`src/rtl/serial_readout_master.sv`:
```
// Readout master for the decimation filter's serial port: on a new_data fall it opens
// a cs_n frame, clocks WIDTH bits in MSB-first on sclk rises and strobes the parallel word.
module serial_readout_master #(
  parameter int WIDTH     = 12,
  parameter int HALF      = 5,
  parameter int START_DLY = 4
) (
  input  logic             clk,
  input  logic             rst_n,
  input  logic             en,
  input  logic             new_data,
  input  logic             serial_data_in,
  output logic             cs_n,
  output logic             sclk,
  output logic [WIDTH-1:0] data_out,
  output logic             data_valid,
  output logic             overrun
);

  localparam int MAXC = (HALF > START_DLY) ? HALF : START_DLY;
  localparam int CW   = (MAXC > 1) ? $clog2(MAXC) : 1;
  localparam int BW   = (WIDTH > 2) ? $clog2(WIDTH) : 1;

  localparam logic [2:0] S_IDLE  = 3'd0;
  localparam logic [2:0] S_WAIT  = 3'd1;
  localparam logic [2:0] S_SETUP = 3'd2;
  localparam logic [2:0] S_HIGH  = 3'd3;
  localparam logic [2:0] S_LOW   = 3'd4;
  localparam logic [2:0] S_HOLD  = 3'd5;

  logic [2:0]       state_q, state_d;
  logic [CW-1:0]    cnt_q, cnt_d;
  logic [BW-1:0]    bit_q, bit_d;
  logic [WIDTH-1:0] sr_q, sr_d;
  logic [WIDTH-1:0] do_q, do_d;
  logic             cs_q, cs_d;
  logic             sclk_q, sclk_d;
  logic             dv_q, dv_d;
  logic             ov_q, ov_d;
  logic             nd_q;
  logic             trig;
  logic             busy;
  logic             cnt_done;

  assign trig     = nd_q & ~new_data;
  // The data_valid cycle still counts as busy so a trigger there is reported, not taken.
  assign busy     = (state_q != S_IDLE) | dv_q;
  assign cnt_done = (cnt_q == '0);

  always_comb begin
    state_d = state_q;
    cnt_d   = cnt_q;
    bit_d   = bit_q;
    sr_d    = sr_q;
    do_d    = do_q;
    cs_d    = cs_q;
    sclk_d  = sclk_q;
    dv_d    = 1'b0;
    ov_d    = trig & busy;
    case (state_q)
      S_IDLE: begin
        if (trig && !busy && en) begin
          state_d = S_WAIT;
          cnt_d   = CW'(START_DLY - 1);
        end
      end
      S_WAIT: begin
        if (cnt_done) begin
          cs_d    = 1'b0;
          state_d = S_SETUP;
          cnt_d   = CW'(HALF - 1);
        end else begin
          cnt_d = cnt_q - 1'b1;
        end
      end
      S_SETUP: begin
        if (cnt_done) begin
          sclk_d  = 1'b1;
          sr_d    = {sr_q[WIDTH-2:0], serial_data_in};
          bit_d   = BW'(WIDTH - 1);
          state_d = S_HIGH;
          cnt_d   = CW'(HALF - 1);
        end else begin
          cnt_d = cnt_q - 1'b1;
        end
      end
      S_HIGH: begin
        if (cnt_done) begin
          sclk_d  = 1'b0;
          state_d = S_LOW;
          cnt_d   = CW'(HALF - 1);
        end else begin
          cnt_d = cnt_q - 1'b1;
        end
      end
      S_LOW: begin
        if (cnt_done) begin
          cnt_d = CW'(HALF - 1);
          if (bit_q != '0) begin
            sclk_d  = 1'b1;
            sr_d    = {sr_q[WIDTH-2:0], serial_data_in};
            bit_d   = bit_q - 1'b1;
            state_d = S_HIGH;
          end else begin
            state_d = S_HOLD;
          end
        end else begin
          cnt_d = cnt_q - 1'b1;
        end
      end
      S_HOLD: begin
        if (cnt_done) begin
          cs_d    = 1'b1;
          do_d    = sr_q;
          dv_d    = 1'b1;
          state_d = S_IDLE;
        end else begin
          cnt_d = cnt_q - 1'b1;
        end
      end
      default: begin
        state_d = S_IDLE;
        cs_d    = 1'b1;
        sclk_d  = 1'b0;
      end
    endcase
  end

  always_ff @(posedge clk or negedge rst_n) begin
    if (!rst_n) begin
      state_q <= S_IDLE;
      cnt_q   <= '0;
      bit_q   <= '0;
      sr_q    <= '0;
      do_q    <= '0;
      cs_q    <= 1'b1;
      sclk_q  <= 1'b0;
      dv_q    <= 1'b0;
      ov_q    <= 1'b0;
      nd_q    <= 1'b0;
    end else begin
      state_q <= state_d;
      cnt_q   <= cnt_d;
      bit_q   <= bit_d;
      sr_q    <= sr_d;
      do_q    <= do_d;
      cs_q    <= cs_d;
      sclk_q  <= sclk_d;
      dv_q    <= dv_d;
      ov_q    <= ov_d;
      nd_q    <= new_data;
    end
  end

  assign cs_n       = cs_q;
  assign sclk       = sclk_q;
  assign data_out   = do_q;
  assign data_valid = dv_q;
  assign overrun    = ov_q;

endmodule

```
`config.mk`:
```
export PLATFORM = asap7
export DESIGN_NAME = serial_readout_master
export DESIGN_NICKNAME = d
export VERILOG_FILES = /design/src/rtl/serial_readout_master.sv
export SDC_FILE = /design/constraint.sdc
export NUM_CORES = 1
export LEC_CHECK = 0
export BUFFER_PORTS_ARGS = -buffer_cell BUFx2_ASAP7_75t_R
export CELL_PAD_IN_SITES_DETAIL_PLACEMENT = 2
export CELL_PAD_IN_SITES_GLOBAL_PLACEMENT = 2
export CORE_UTILIZATION = 41
export CORNER = BC
export DETAILED_ROUTE_END_ITERATION = 10
export GPL_ROUTABILITY_DRIVEN = 0
export PLACE_DENSITY_LB_ADDON = 0.2
export SLEW_MARGIN = 20
export SYNTH_ARGS = -nofsm -noshare
export SYNTH_HDL_FRONTEND = slang
export SYNTH_SLANG_ARGS = --single-unit
```
`constraint.sdc`:
```
# times in ps, capacitances in fF
create_clock -name clk -period 210 [get_ports clk]
set_input_delay 42 -clock clk [delete_from_list [all_inputs] [get_ports clk]]
set_output_delay 42 -clock clk [all_outputs]
set_load 3 [all_outputs]
```
; ---- Word level (Yosys, flattened, before mapping)
; Index checks and enable logic that the tools add are counted.
; Widths: inputs -> output; s select.
[word_totals]
reg_bits = 39
in_bits = 5
wordCells = 77
out_inout_bits = 16
[classes]
addsub = 2
mux = 28
eq_ne = 13
n_reduce_logical = 18
bitwise = 6
[ops]
columns = operator, n
row1 = $mux 12, 3
row2 = $mux 3, 10
row3 = $pmux 12 s2, 1
row4 = $pmux 3 s6, 1
row5 = $ne 2x2->1 const B, 8
row6 = $mux 4, 3
row7 = $pmux 3 s3, 1
row8 = $pmux 4 s2, 1
row9 = $reduce_or 4->1, 2
row10 = $eq 3x2->1 const B, 2
row11 = $eq 3x3->1 const B, 2
row12 = $logic_not 3->1, 2
row13 = $mux 1, 6
row14 = $reduce_and 3->1, 2
row15 = $reduce_and 6->1, 1
row16 = $reduce_bool 3->1, 2
row17 = $reduce_and 5->1, 1
row18 = $pmux 1 s4, 1
row19 = $reduce_and 4->1, 1
row20 = $reduce_bool 4->1, 1
row21 = $sub 4x1->4 const B, 1
row22 = $eq 3x1->1 const B, 1
row23 = $not 1->1, 3
row24 = $pmux 1 s3, 1
row25 = other kinds (8), 10

; ---- Logic depth before layout (Yosys ltp)
; Gate-level depths: netlist of the first run.
[depth]
word_depth = 7
ltp_mapped = 7
depth_no_buf = 5

; ---- Worst setup path before layout of the first run
; No wires, ideal clock.
[synth_timing]
kind = reg-to-reg
from = reg cnt_q[1]
to = reg sr_q[10]
n_path_buf = 2
path_slack_ps = 29.5
stages_incl_launch_ff = 7
setup_ps = 15.1
t_arrival_ps = 165.4
synth_period_minus_slack_ps = 180.5
required_time_ps = 194.9
cell_sequence = DFFASRHQNx1 AND3x2 AND4x1 BUFx6f NAND2x2 BUFx6f AOI21x1
[synth_via]
elab_chain_cells = 3
[synth_rtl]
columns = element, line_no
row1 = "start, declared", 32  ; logic [CW-1:0] cnt_q, cnt_d;
row2 = "start signal, assigned", 143  ; cnt_q <= cnt_d;
row3 = $logic_not 3->1 *, 48  ; assign cnt_done = (cnt_q == '0);
row4 = $ne 2x2->1 (no line), --
row5 = $reduce_and 4->1 (no line) *, --
row6 = "end signal, assigned", 145  ; sr_q <= sr_d;
row7 = "end, declared", 34  ; logic [WIDTH-1:0] sr_q, sr_d;
; Every way passes the cells marked *; elsewhere a longest branch is shown, timed or not.
; A chain may end at the register's enable or synchronous reset.

; ---- Worst setup path in the final report of the first run
[layout_timing]
from = reg state_q[1]
to = reg sr_q[0]
[layout_via]
elab_chain_cells = 3
[layout_rtl]
columns = element, line_no
row1 = "start, declared", 31  ; logic [2:0] state_q, state_d;
row2 = "start signal, assigned", 142  ; state_q <= state_d;
row3 = $eq 3x3->1 / $eq 3x2->1 (equally long branches), 60  ; case (state_q)
row4 = $ne 2x2->1 (no line) / $reduce_bool 2->1 (equally long branches), --
row5 = $reduce_and 4->1 (no line), --
; Parallel ways exist; a longest one is shown, timed or not.

==> results of run 1 <==
[logic make-up (layout without fill, tap and decap cells)]
kind of cell / after synthesis / count (layout) / synth area share [%]
compound gates: 51 / 51 / 19.3
buf+inv: 36 / 66 / 8.50
flops: 39 / 39 / 51.0
other cells: 1 / 39 / 0.151
simple gates: 64 / 64 / 21.1
[path summary, 6_finish.rpt]
path,startpoint,to,cells past startpoint
max reg2reg,state_q[1],sr_q[0],4
min in group asynchronous,rst_n,nd_q,1
max,state_q[1],sr_q[0],4
min,new_data,nd_q,2
max in group asynchronous,rst_n,bit_q[1],2
min reg2reg,sr_q[11],sr_q[11],1
[per-layer routing]
layer | routed length [um] | up-vias
M3 | 274 | 62
M1 | - | 731
M4 | 27 | 14
M7 | 0 | -
M5 | 12 | 0
M2 | 244 | 1103
M6 | 0 | 0
[critical path, cell delays in order, from the launching register on]
cell and delay, ps:
DFFASRHQNx1 57, OR2x2 29, AND4x1 34, NAND2x2 40, AO21x1 20
[cell type report]
class	instances	area (sq um)	area share, %
Clock buffer	6	0.598	1.74
Tie cell	39	1.71	4.95
Inverter	26	1.17	3.39
Multi-Input combinational cell	115	11.7	34.0
Tap cell	60	1.75	5.08
Timing Repair Buffer	32	2.55	7.41
Sequential cell	39	14.8	42.9
Clock inverter	2	0.175	0.508
[cells in the mapped netlist]
library cell	count	area [sq um]
AO32x1	1	0.117
OAI21x1	2	0.233
AO21x1	8	0.700
OR2x2	2	0.175
OR3x1	5	0.437
BUFx6f	5	0.729
INVx1	25	1.09
NOR2x1	1	0.0875
AO22x1	1	0.131
BUFx12f	1	0.262
AND2x2	5	0.437
AO221x1	1	0.146
OR4x2	1	0.117
NAND2x1	20	1.75
INVx3	1	0.0729
AND3x1	20	1.75
NAND2x2	2	0.292
DFFASRHQNx1	39	14.8
AND4x1	4	0.408
BUFx3	1	0.0875
BUFx2	3	0.219
NAND3x1	1	0.160
NAND3x2	1	0.292
AND3x2	1	0.102
AOI221x1	1	0.204
OA211x2	2	0.233
OAI22x1	2	0.292
OA21x2	21	2.14
TIEHIx1	1	0.0437
AOI21x1	12	1.40
OR4x1	1	0.102
[power by group through the flow]
| stage | Combinational, mW | Sequential [mW] | Clock (mW) |
|---|---|---|---|
| finish | 0.0197 | 0.185 | 0.174 |
| global route | 0.0214 | 0.185 | 0.183 |
| CTS | 0.0195 | 0.185 | 0.175 |
| detailed placement | 0.0190 | 0.190 | 0 |
| global placement | 0.0188 | 0.190 | 0 |
| floorplan | 0.0101 | 0.190 | 0 |
[flip-flops by register name, indices dropped and copies added, names as in the netlist]
register	flops
data_valid	1
nd_q	1
sr_q	12
sclk	1
cs_n	1
overrun	1
cnt_q	3
bit_q	4
data_out	12
state_q	3
[repair_timing]
item                                    4_1_cts  5_1_grt
endpoints found under the setup margin        0        0
endpoints found under the hold margin         1        0
hold buffers                                  1        0
[metrics by stage]
stage | worst slack (ps) | hold WS (ps)
finish | 14.9 | 10.6
global placement | 21.0 | 41.2
CTS | 16.2 | 10.2
floorplan | 29.5 | 16.2
detailed placement | 21.5 | 41.7
global route | 4.98 | 7.57
==> impl_metrics.tcl, run 1 <==
set metrics [dict create \
    setup_viol 0 \
    vdd.ir_drop.worst_uv 2840 \
    max_clock_freq_mhz 5120 \
    fp.dieH_um 10.4 \
    fp.dieW_um 10.4 \
    antenna-diode-count 0 \
    ys_seq_elements 39 \
    place.port_buffers 20 \
    layout_common_cells "DFFASRHQNx1, TIEHIx1, BUFx2" \
    wl_per_cell_um 1.75 \
    power_mw 0.378 \
    grt_pass1_vias 1913 \
    globalRoutem2Util_pct 15.9 \
    max_cap_viol_count 0 \
    switching_share_pct 31.9 \
    grt.total_usage_pct 6.70 \
    sequential_fraction_of_the_synthesis_area_pct 51.0 \
    reg2reg_slack_ps 15 \
    timing_worst_slew_pin_value_ps 101 \
    total_leakage_power_nw 18.8 \
    standard_cell_area_after_detailed_placement_sq_um 33.6 \
    syn2layout_area_growth_pct 18.8 \
    routed_via_density 5.99 \
    clkPwrFrac_pct 45.9 \
    drive_above_1_share_pct 29.3 \
    timing_max_transition_violations_final 0 \
    grt-ovfl-total 0 \
    antenna_violating_nets_left 0 \
    seq_power_share_pct 48.8 \
    post_layout_nonfiller_instances 319 \
    drc_errors 0 \
    initial_drt_markers 46 \
    timing_hold_violations_final 0 \
    starting_density_of_the_core_pct 42.8 \
    cts_htree_levels 2 \
    grt_first_pass_wirelength_um 941 \
    share_of_total_power_in_combinational_logic_pct 5.2 \
    clockBufferDepth 2 \
    postLayoutCoreUtil_pct 50.8 \
    nets 263 \
    setup.worst_path.start_class "flip-flop" \
    total_switching_power_mw 0.121 \
    critPathMaxFanout 12 \
    post-place-cells 310 \
    power.density_cell_area_nw_per_um2 11000 \
    grt-busiest-layer "M2" \
    groute.layer.m4.usage_pct 1.96 \
    grt_setup_unrepaired "no" \
    cp_data_arrival_time_ps 223 \
    run_status "finished, final reports clean" \
    grt_start_max_net_pins 29 \
    critPathCaptureType "flip-flop" \
    criticalPathCategory "reg2reg" \
    hp-class "in2reg" \
    synthesis.instances 191 \
    dp_hpwl_um 415 \
    setup-tns-final_ps 0 \
    core_region_area_sq_um 67.8 \
    syn_area_per_cell_sq_um 0.152 \
    numCtsBuffers 5 \
    critical_path_required_ps 237 \
    global_route.usage.m3_pct 13.2 \
    detail_route.wirelength_um 558 \
    yosys.cell_types.count 31 \
    drt_pre_antenna_iters 2 \
    synth.cell_area_sq_um 29.0 \
    clk-insertion-delay-late_ps 40 \
    post_cts.repair.setup_buffers 0 \
    pin_count 21 \
    cts_tree "built" \
    timing.max_slew.rel_slack_pct 68.4 \
    synth.yosys.warnings 1 \
    internal_power_mw 0.257 \
    clk_pin_slew_worst_paths_ps 29 \
    final.setup_skew_ps 3.82 \
    fin_crit_sh_pct 92.9 \
    final.min_clock_period_ps 195 \
    ctsRootBufferMaster "BUFx2" \
    die_area_sq_um 108 \
    fp-row-count 30 \
    clock-sinks 39 \
    num-fill-cells 471 \
    stdcell_area_sq_um 34.4 \
    cts_repair_resize_count 0 \
    total_vias_in_the_final_route 1910 \
]
No activity file was read; power rests on OpenSTA's default activity.
==> inputs of run 2 (changes only) <==
- CELL_PAD_IN_SITES_DETAIL_PLACEMENT: 2 -> 1
- CELL_PAD_IN_SITES_GLOBAL_PLACEMENT: 2 -> 1
- CORE_UTILIZATION: 41 -> 48
==> run 2 against run 1 <==
  * Core utilization increased by 8.1 points
  * Largest power group unchanged
  * Non-clock buffer count increased by 1
  * Clock-buffer cell count unchanged
  * Fmax decreased by 0.54%
  * Critical path depth increased by 1
  * Highest routed layer unchanged
  * Worst setup slack got worse by 1.1 ps
  * Register-to-register slack about the same
  * Clock skew increased by 1.3 ps
  * Critical path type unchanged
==> impl_metrics.tcl, run 2 (synthesis gave the netlist of run 1 again) <==
set metrics [dict create \
    clockBufferDepth 2 \
    m4WireLength_um 24 \
    die_area_sq_um 95.5 \
    critPathMaxFanout 25 \
    routed_wl_m3_um 253 \
    timing_max_transition_violations_final 0 \
    dp_worst_setup_slack_ps 16.4 \
    critPathCaptureType "flip-flop" \
    antenna-diode-count 0 \
    fp.dieH_um 9.77 \
    fp.dieW_um 9.77 \
    drc_errors 0 \
    core_region_area_sq_um 58.4 \
    power.density_cell_area_nw_per_um2 10900 \
    max_clock_freq_mhz 5100 \
    place.port_buffers 20 \
    cts_htree_levels 2 \
    reg2reg_from "cnt_q[0]" \
    seq_power_share_pct 49.0 \
    timing_worst_slew_pin_value_ps 63.0 \
    run_status "finished, final reports clean" \
    criticalPathCategory "reg2reg" \
    antenna_violating_nets_left 0 \
    num-fill-cells 415 \
    min_path_cells 2 \
    hp-class "in2reg" \
    fin_crit_sh_pct 93.4 \
    detail_route.wirelength_um 503 \
    ctsRootBufferMaster "BUFx2" \
    m2_length_um 211 \
    depth_of_the_most_critical_reg_to_reg_path 5 \
    hold_start "new_data" \
    cts_tree "built" \
    setup.worst_path.start_class "flip-flop" \
    total_vias_in_the_final_route 1908 \
    startpoint "cnt_q[0]" \
    cp_num_buf_inv 2 \
    setup-tns-final_ps 0 \
    pin_count 21 \
    timing.critical_path.depth 5 \
    worstReg2RegEnd "data_out[0]" \
    grt_first_pass_wirelength_um 841 \
    grt_setup_unrepaired "no" \
    syn2layout_area_growth_pct 18.6 \
    total_leakage_power_nw 18.8 \
    switching_share_pct 31.5 \
    clk_pin_slew_worst_paths_ps 30 \
    dp_hpwl_um 378 \
    timing.critical_path.cells "BUFx3 > NAND3x2 > OR4x2 > INVx3 > OA21x2" \
    max_cap_viol_count 0 \
    layout_common_cells "DFFASRHQNx1, TIEHIx1, BUFx2" \
    fp-row-count 28 \
    clk-insertion-delay-late_ps 41 \
    drive_above_1_share_pct 29.6 \
    grt_pass1_vias 1831 \
    critical_path_required_ps 236 \
    cell_type_of_the_slowest_stage_on_the_worst_timing_path "DFFASRHQNx1" \
    internal_power_mw 0.258 \
    cp_data_arrival_time_ps 222 \
    reg2reg_slack_ps 14 \
    post_cts.repair.setup_buffers 0 \
    vdd.ir_drop.worst_uv 2540 \
    nets 264 \
    grt-ovfl-total 0 \
    share_of_total_power_in_combinational_logic_pct 5.4 \
    grt.total_usage_pct 6.72 \
    min_to "nd_q" \
    clock-sinks 39 \
    setup_viol 0 \
    routed_via_density 6.04 \
    final.min_clock_period_ps 196 \
    starting_density_of_the_core_pct 49.7 \
    total_switching_power_mw 0.119 \
    timing.critical_path.slowest_cell_delay_ps 47 \
    initial_drt_markers 44 \
    wl_per_cell_um 1.59 \
    timing.max_slew.rel_slack_pct 80.3 \
    path_delay_family "buffers and inverters" \
    numCtsBuffers 5 \
    final.setup_skew_ps 5.10 \
    clkPwrFrac_pct 45.6 \
    final.setup.worst_slack_ps 13.8 \
    grt_start_max_net_pins 28 \
    timing_hold_violations_final 0 \
    drt_pre_antenna_iters 4 \
]
run 2: cell types whose count changed in the layout (fill, tap and decap cells not counted), sizes merged:
cell / before / now
BUF: 38 / 39
run 2: power by group through the flow:
stage	sequential [mW]	combinational, mW	clock, mW
2_1_floorplan	0.190	0.0101	0
3_3_place_gp	0.190	0.0191	0
3_5_place_dp	0.190	0.0192	0
4_1_cts	0.184	0.0196	0.175
5_1_grt	0.185	0.0218	0.182
6_report	0.184	0.0203	0.172
run 2: area by class of cell:
type,instances,area [sq um],share of cell area (%)
Clock buffer,6,0.598,1.74
Timing Repair Buffer,33,2.62,7.63
Sequential cell,39,14.8,43.0
Inverter,26,1.17,3.39
Tie cell,39,1.71,4.96
Clock inverter,2,0.175,0.509
Multi-Input combinational cell,115,11.7,34.0
Tap cell,56,1.63,4.75
run 2: worst max path at each step:
stage	to	slack, ps
final	data_out[0]	14
after global routing	sr_q[4]	6
after CTS	sr_q[0]	13
after detailed placement	sr_q[0]	16
after global placement	sr_q[0]	20
after floorplan	sr_q[10]	30
run 2: routing by layer:
layer | vias up | part of all wire, % | global-route usage (%)
M2 | 1089 | 42 | 15.1
M5 | 0 | 2.8 | 2.23
M3 | 70 | 50 | 13.6
M1 | 733 | - | -
M6 | 0 | 0 | 0
M7 | - | 0 | 0
M4 | 16 | 4.8 | 1.93
run 2: repair_timing:
item | CTS | global route
hold buffers | 1 | 1
resized for setup | 0 | 0
endpoints found under the hold margin | 1 | 4
endpoints found under the setup margin | 0 | 0
run 2: metrics by stage:
step	area [sq um]	cells	utilization, %	hold slack [ps]	total power, mW
after floorplan	30.7	229	-	16.2	0.200
after global placement	33.5	306	57.3	41.0	0.209
after detailed placement	33.5	306	57.3	41.9	0.210
after CTS	34.3	315	58.8	0.622	0.379
after global routing	34.4	316	58.9	7.52	0.388
final	34.4	316	58.9	9.27	0.376
==> inputs of run 3 (changes only) <==
- ABC_AREA: unset -> 1
- ABC_CLOCK_PERIOD_IN_PS: unset -> 210
- MAX_ROUTING_LAYER: unset -> M5
==> run 3 against run 2 <==
  * Combinational power increased to 29 times the previous value
  * Register-to-register slack got worse by 5 ps
  * Wire length increased by 2.4%
  * Hold slack got worse by 2.5 ps
  * Design area increased by 7.5%
  * Clock skew decreased by 1.2 ps
  * Clock power decreased by 19%
  * First-iteration DRC count decreased by 9.1%
  * Die area increased by 8.0%
==> impl_metrics.tcl, run 3 <==
set metrics [dict create \
    max_clock_freq_mhz 4970 \
    critical_path_required_ps 236 \
    timing_hold_violations_final 0 \
    timing.critical_path.slowest_cell_delay_ps 71 \
    synth.cell_area_sq_um 31.9 \
    synthesis.instances 222 \
    synth_common_cells "INVx1, DFFASRHQNx1, OAI21x1" \
    ff_latch_area_sq_um 14.8 \
    post-synth-top-area-fraction_pct 46.3 \
    netlist.top_cell.by_area "DFFASRHQNx1" \
    numCtsBuffers 5 \
    core_region_area_sq_um 63.4 \
    starting_density_of_the_core_pct 50.4 \
    cell_type_of_the_slowest_stage_on_the_worst_timing_path "DFFASRHQNx1" \
    drive_above_1_share_pct 20.3 \
    drc_errors 0 \
    clk_pin_slew_worst_paths_ps 28 \
    final.setup_skew_ps 3.89 \
    ctsRootBufferMaster "BUFx2" \
    place.port_buffers 20 \
    timing_worst_slew_pin_value_ps 124 \
    detail_route.wirelength_um 515 \
    grt_setup_unrepaired "no" \
    grt-busiest-layer "M2" \
    path_common_cell "OAI21x1" \
    sequential_fraction_of_the_synthesis_area_pct 46.3 \
    initial_drt_markers 40 \
    grt_pass1_vias 1902 \
    cts_htree_levels 2 \
    clockBufferDepth 2 \
    ys_seq_elements 39 \
    worstReg2RegEnd "sr_q[10]" \
    fin_crit_sh_pct 95.9 \
    cp_data_arrival_time_ps 227 \
    hp-class "in2async" \
    final.min_clock_period_ps 201 \
    yosys.cell_types.count 26 \
    total_leakage_power_nw 16.8 \
    layout_commonest_cell "INVx1" \
    whs_ps 6.78 \
    vdd.ir_drop.worst_uv 7840 \
    timing_max_transition_violations_final 0 \
    num-fill-cells 483 \
    syn2layout_area_growth_pct 15.7 \
    run_status "finished, final reports clean" \
    fp.dieH_um 10.2 \
    synth_flop_cell "DFFASRHQNx1" \
    grt_first_pass_wirelength_um 877 \
    multi_input_comb_area_sq_um 13.7 \
    setup-tns-final_ps 0 \
    wl_per_cell_um 1.50 \
    clkPwrFrac_pct 12.8 \
    globalRoutem2Util_pct 16.0 \
    synth.yosys.warnings 1 \
    timing.critical_path.cells "NAND3x2 > OAI21x1 > OAI21x1 > OAI21x1" \
    critPathCaptureType "flip-flop" \
    cts_tree "built" \
    depth_of_the_most_critical_reg_to_reg_path 4 \
    groute.layer.m4.usage_pct 1.93 \
    clk-insertion-delay-late_ps 39 \
    reg2reg_from "state_q[0]" \
    share_of_total_power_in_combinational_logic_pct 54.2 \
    synth-async-reset-ratio_pct 100 \
    nets 290 \
    fp.dieW_um 10.2 \
    power.density_cell_area_nw_per_um2 29400 \
    global_route.usage.m3_pct 13.3 \
    timing.max_slew.rel_slack_pct 61.2 \
    setup_viol 0 \
    synth_most_common_cell "INVx1" \
    switching_share_pct 50.0 \
    routed_via_density 5.62 \
    cts_repair_resize_count 0 \
    total_switching_power_mw 0.544 \
    max_cap_viol_count 0 \
    total_vias_in_the_final_route 1932 \
    syn_area_per_cell_sq_um 0.144 \
    setup.worst_path.start_class "flip-flop" \
    grt.total_usage_pct 8.80 \
    critPathMaxFanout 16 \
    seq_power_share_pct 33.0 \
    layout_common_cells "INVx1, DFFASRHQNx1, TIEHIx1" \
    clock-sinks 39 \
    synth_area_leaders "DFFASRHQNx1, OAI21x1, NOR2x1, INVx1, AO21x1" \
    power_mw 1.09 \
    criticalPathCategory "reg2reg" \
    antenna-diode-count 0 \
    worstSetupEndpoint "sr_q[10]" \
    die_area_sq_um 103 \
    grt-ovfl-total 0 \
    antenna_violating_nets_left 0 \
    dp_hpwl_um 395 \
    reg2reg_slack_ps 9 \
    pin_count 21 \
    internal_power_mw 0.543 \
    postLayoutCoreUtil_pct 58.3 \
    fp-row-count 29 \
    grt_start_max_net_pins 25 \
    post_cts.repair.setup_buffers 0 \
    drt_pre_antenna_iters 2 \
    startpoint "state_q[0]" \
]
run 3: changes by cell type after synthesis, moves of 5 or more:
cell / change
OAI21x1: +36
AND3x1: -20
OA21x2: -20
INVx2: +5
NAND3x1: +5
AO21x1: +7
NOR2x1: +21
NAND2x1: -6
INVx1: +18
run 3: worst min path at each step:
| stage | startpoint | endpoint | slack [ps] | depth (start not counted) |
|---|---|---|---|---|
| 2_1_floorplan | rst_n | cs_n | 16 | 0 |
| 3_3_place_gp | sr_q[7] | sr_q[8] | 42 | 1 |
| 3_5_place_dp | sr_q[7] | sr_q[8] | 42 | 1 |
| 4_1_cts | rst_n | bit_q[1] | 7 | 1 |
| 5_1_grt | rst_n | state_q[0] | 5 | 1 |
| 6_report | rst_n | state_q[0] | 7 | 1 |
run 3: final cells by class:
class	instances	area share (%)
multi-input cells	123	37.0
well taps	58	4.58
clock inverters	2	0.394
tie cells	39	4.62
flip-flops and latches	39	40.0
inverters	49	6.11
repair buffers	28	6.11
clock buffers	6	1.18
run 3: repair_timing:
| action | 4_1_cts | 5_1_grt |
|---|---|---|
| hold endpoints to repair | 1 | 0 |
| endpoints found under the setup margin | 0 | 0 |
| hold buffers | 1 | 0 |
run 3: cells by family after synthesis:
family / after synthesis / synth area share [%]
other cells: 1 / 0.137
compound gates: 65 / 22.5
xor+xnor: 4 / 2.01
flops: 39 / 46.3
simple gates: 54 / 18.3
buf+inv: 59 / 10.8
run 3: worst max-delay path: cells and delay by family, from the launching register on:
| family | cells | cell delay [ps] |
|---|---|---|
| flops | 1 | 71 |
| compound gates | 3 | 89 |
| simple gates | 1 | 22 |
run 3: stage by stage:
stage               cells  area [sq um]  worst slack [ps]
global route          344          37.0              3.31
detailed placement    335          36.3              15.3
CTS                   344          37.0              10.2
floorplan             260          33.6              34.3
global placement      335          36.3              18.2
finish                344          37.0              8.68
run 3: routing by layer:
layer | vias up | wire [um]
M6 | 0 | 0
M7 | - | 0
M2 | 1078 | 215
M1 | 766 | -
M5 | 0 | 13
M4 | 17 | 30
M3 | 71 | 255
run 3: power by group through the flow:
stage	clock network [mW]	registers, mW	logic (mW)
2_1_floorplan	0	0.347	0.560
3_3_place_gp	0	0.364	0.584
3_5_place_dp	0	0.366	0.592
4_1_cts	0.142	0.360	0.593
5_1_grt	0.152	0.364	0.618
6_report	0.139	0.359	0.589
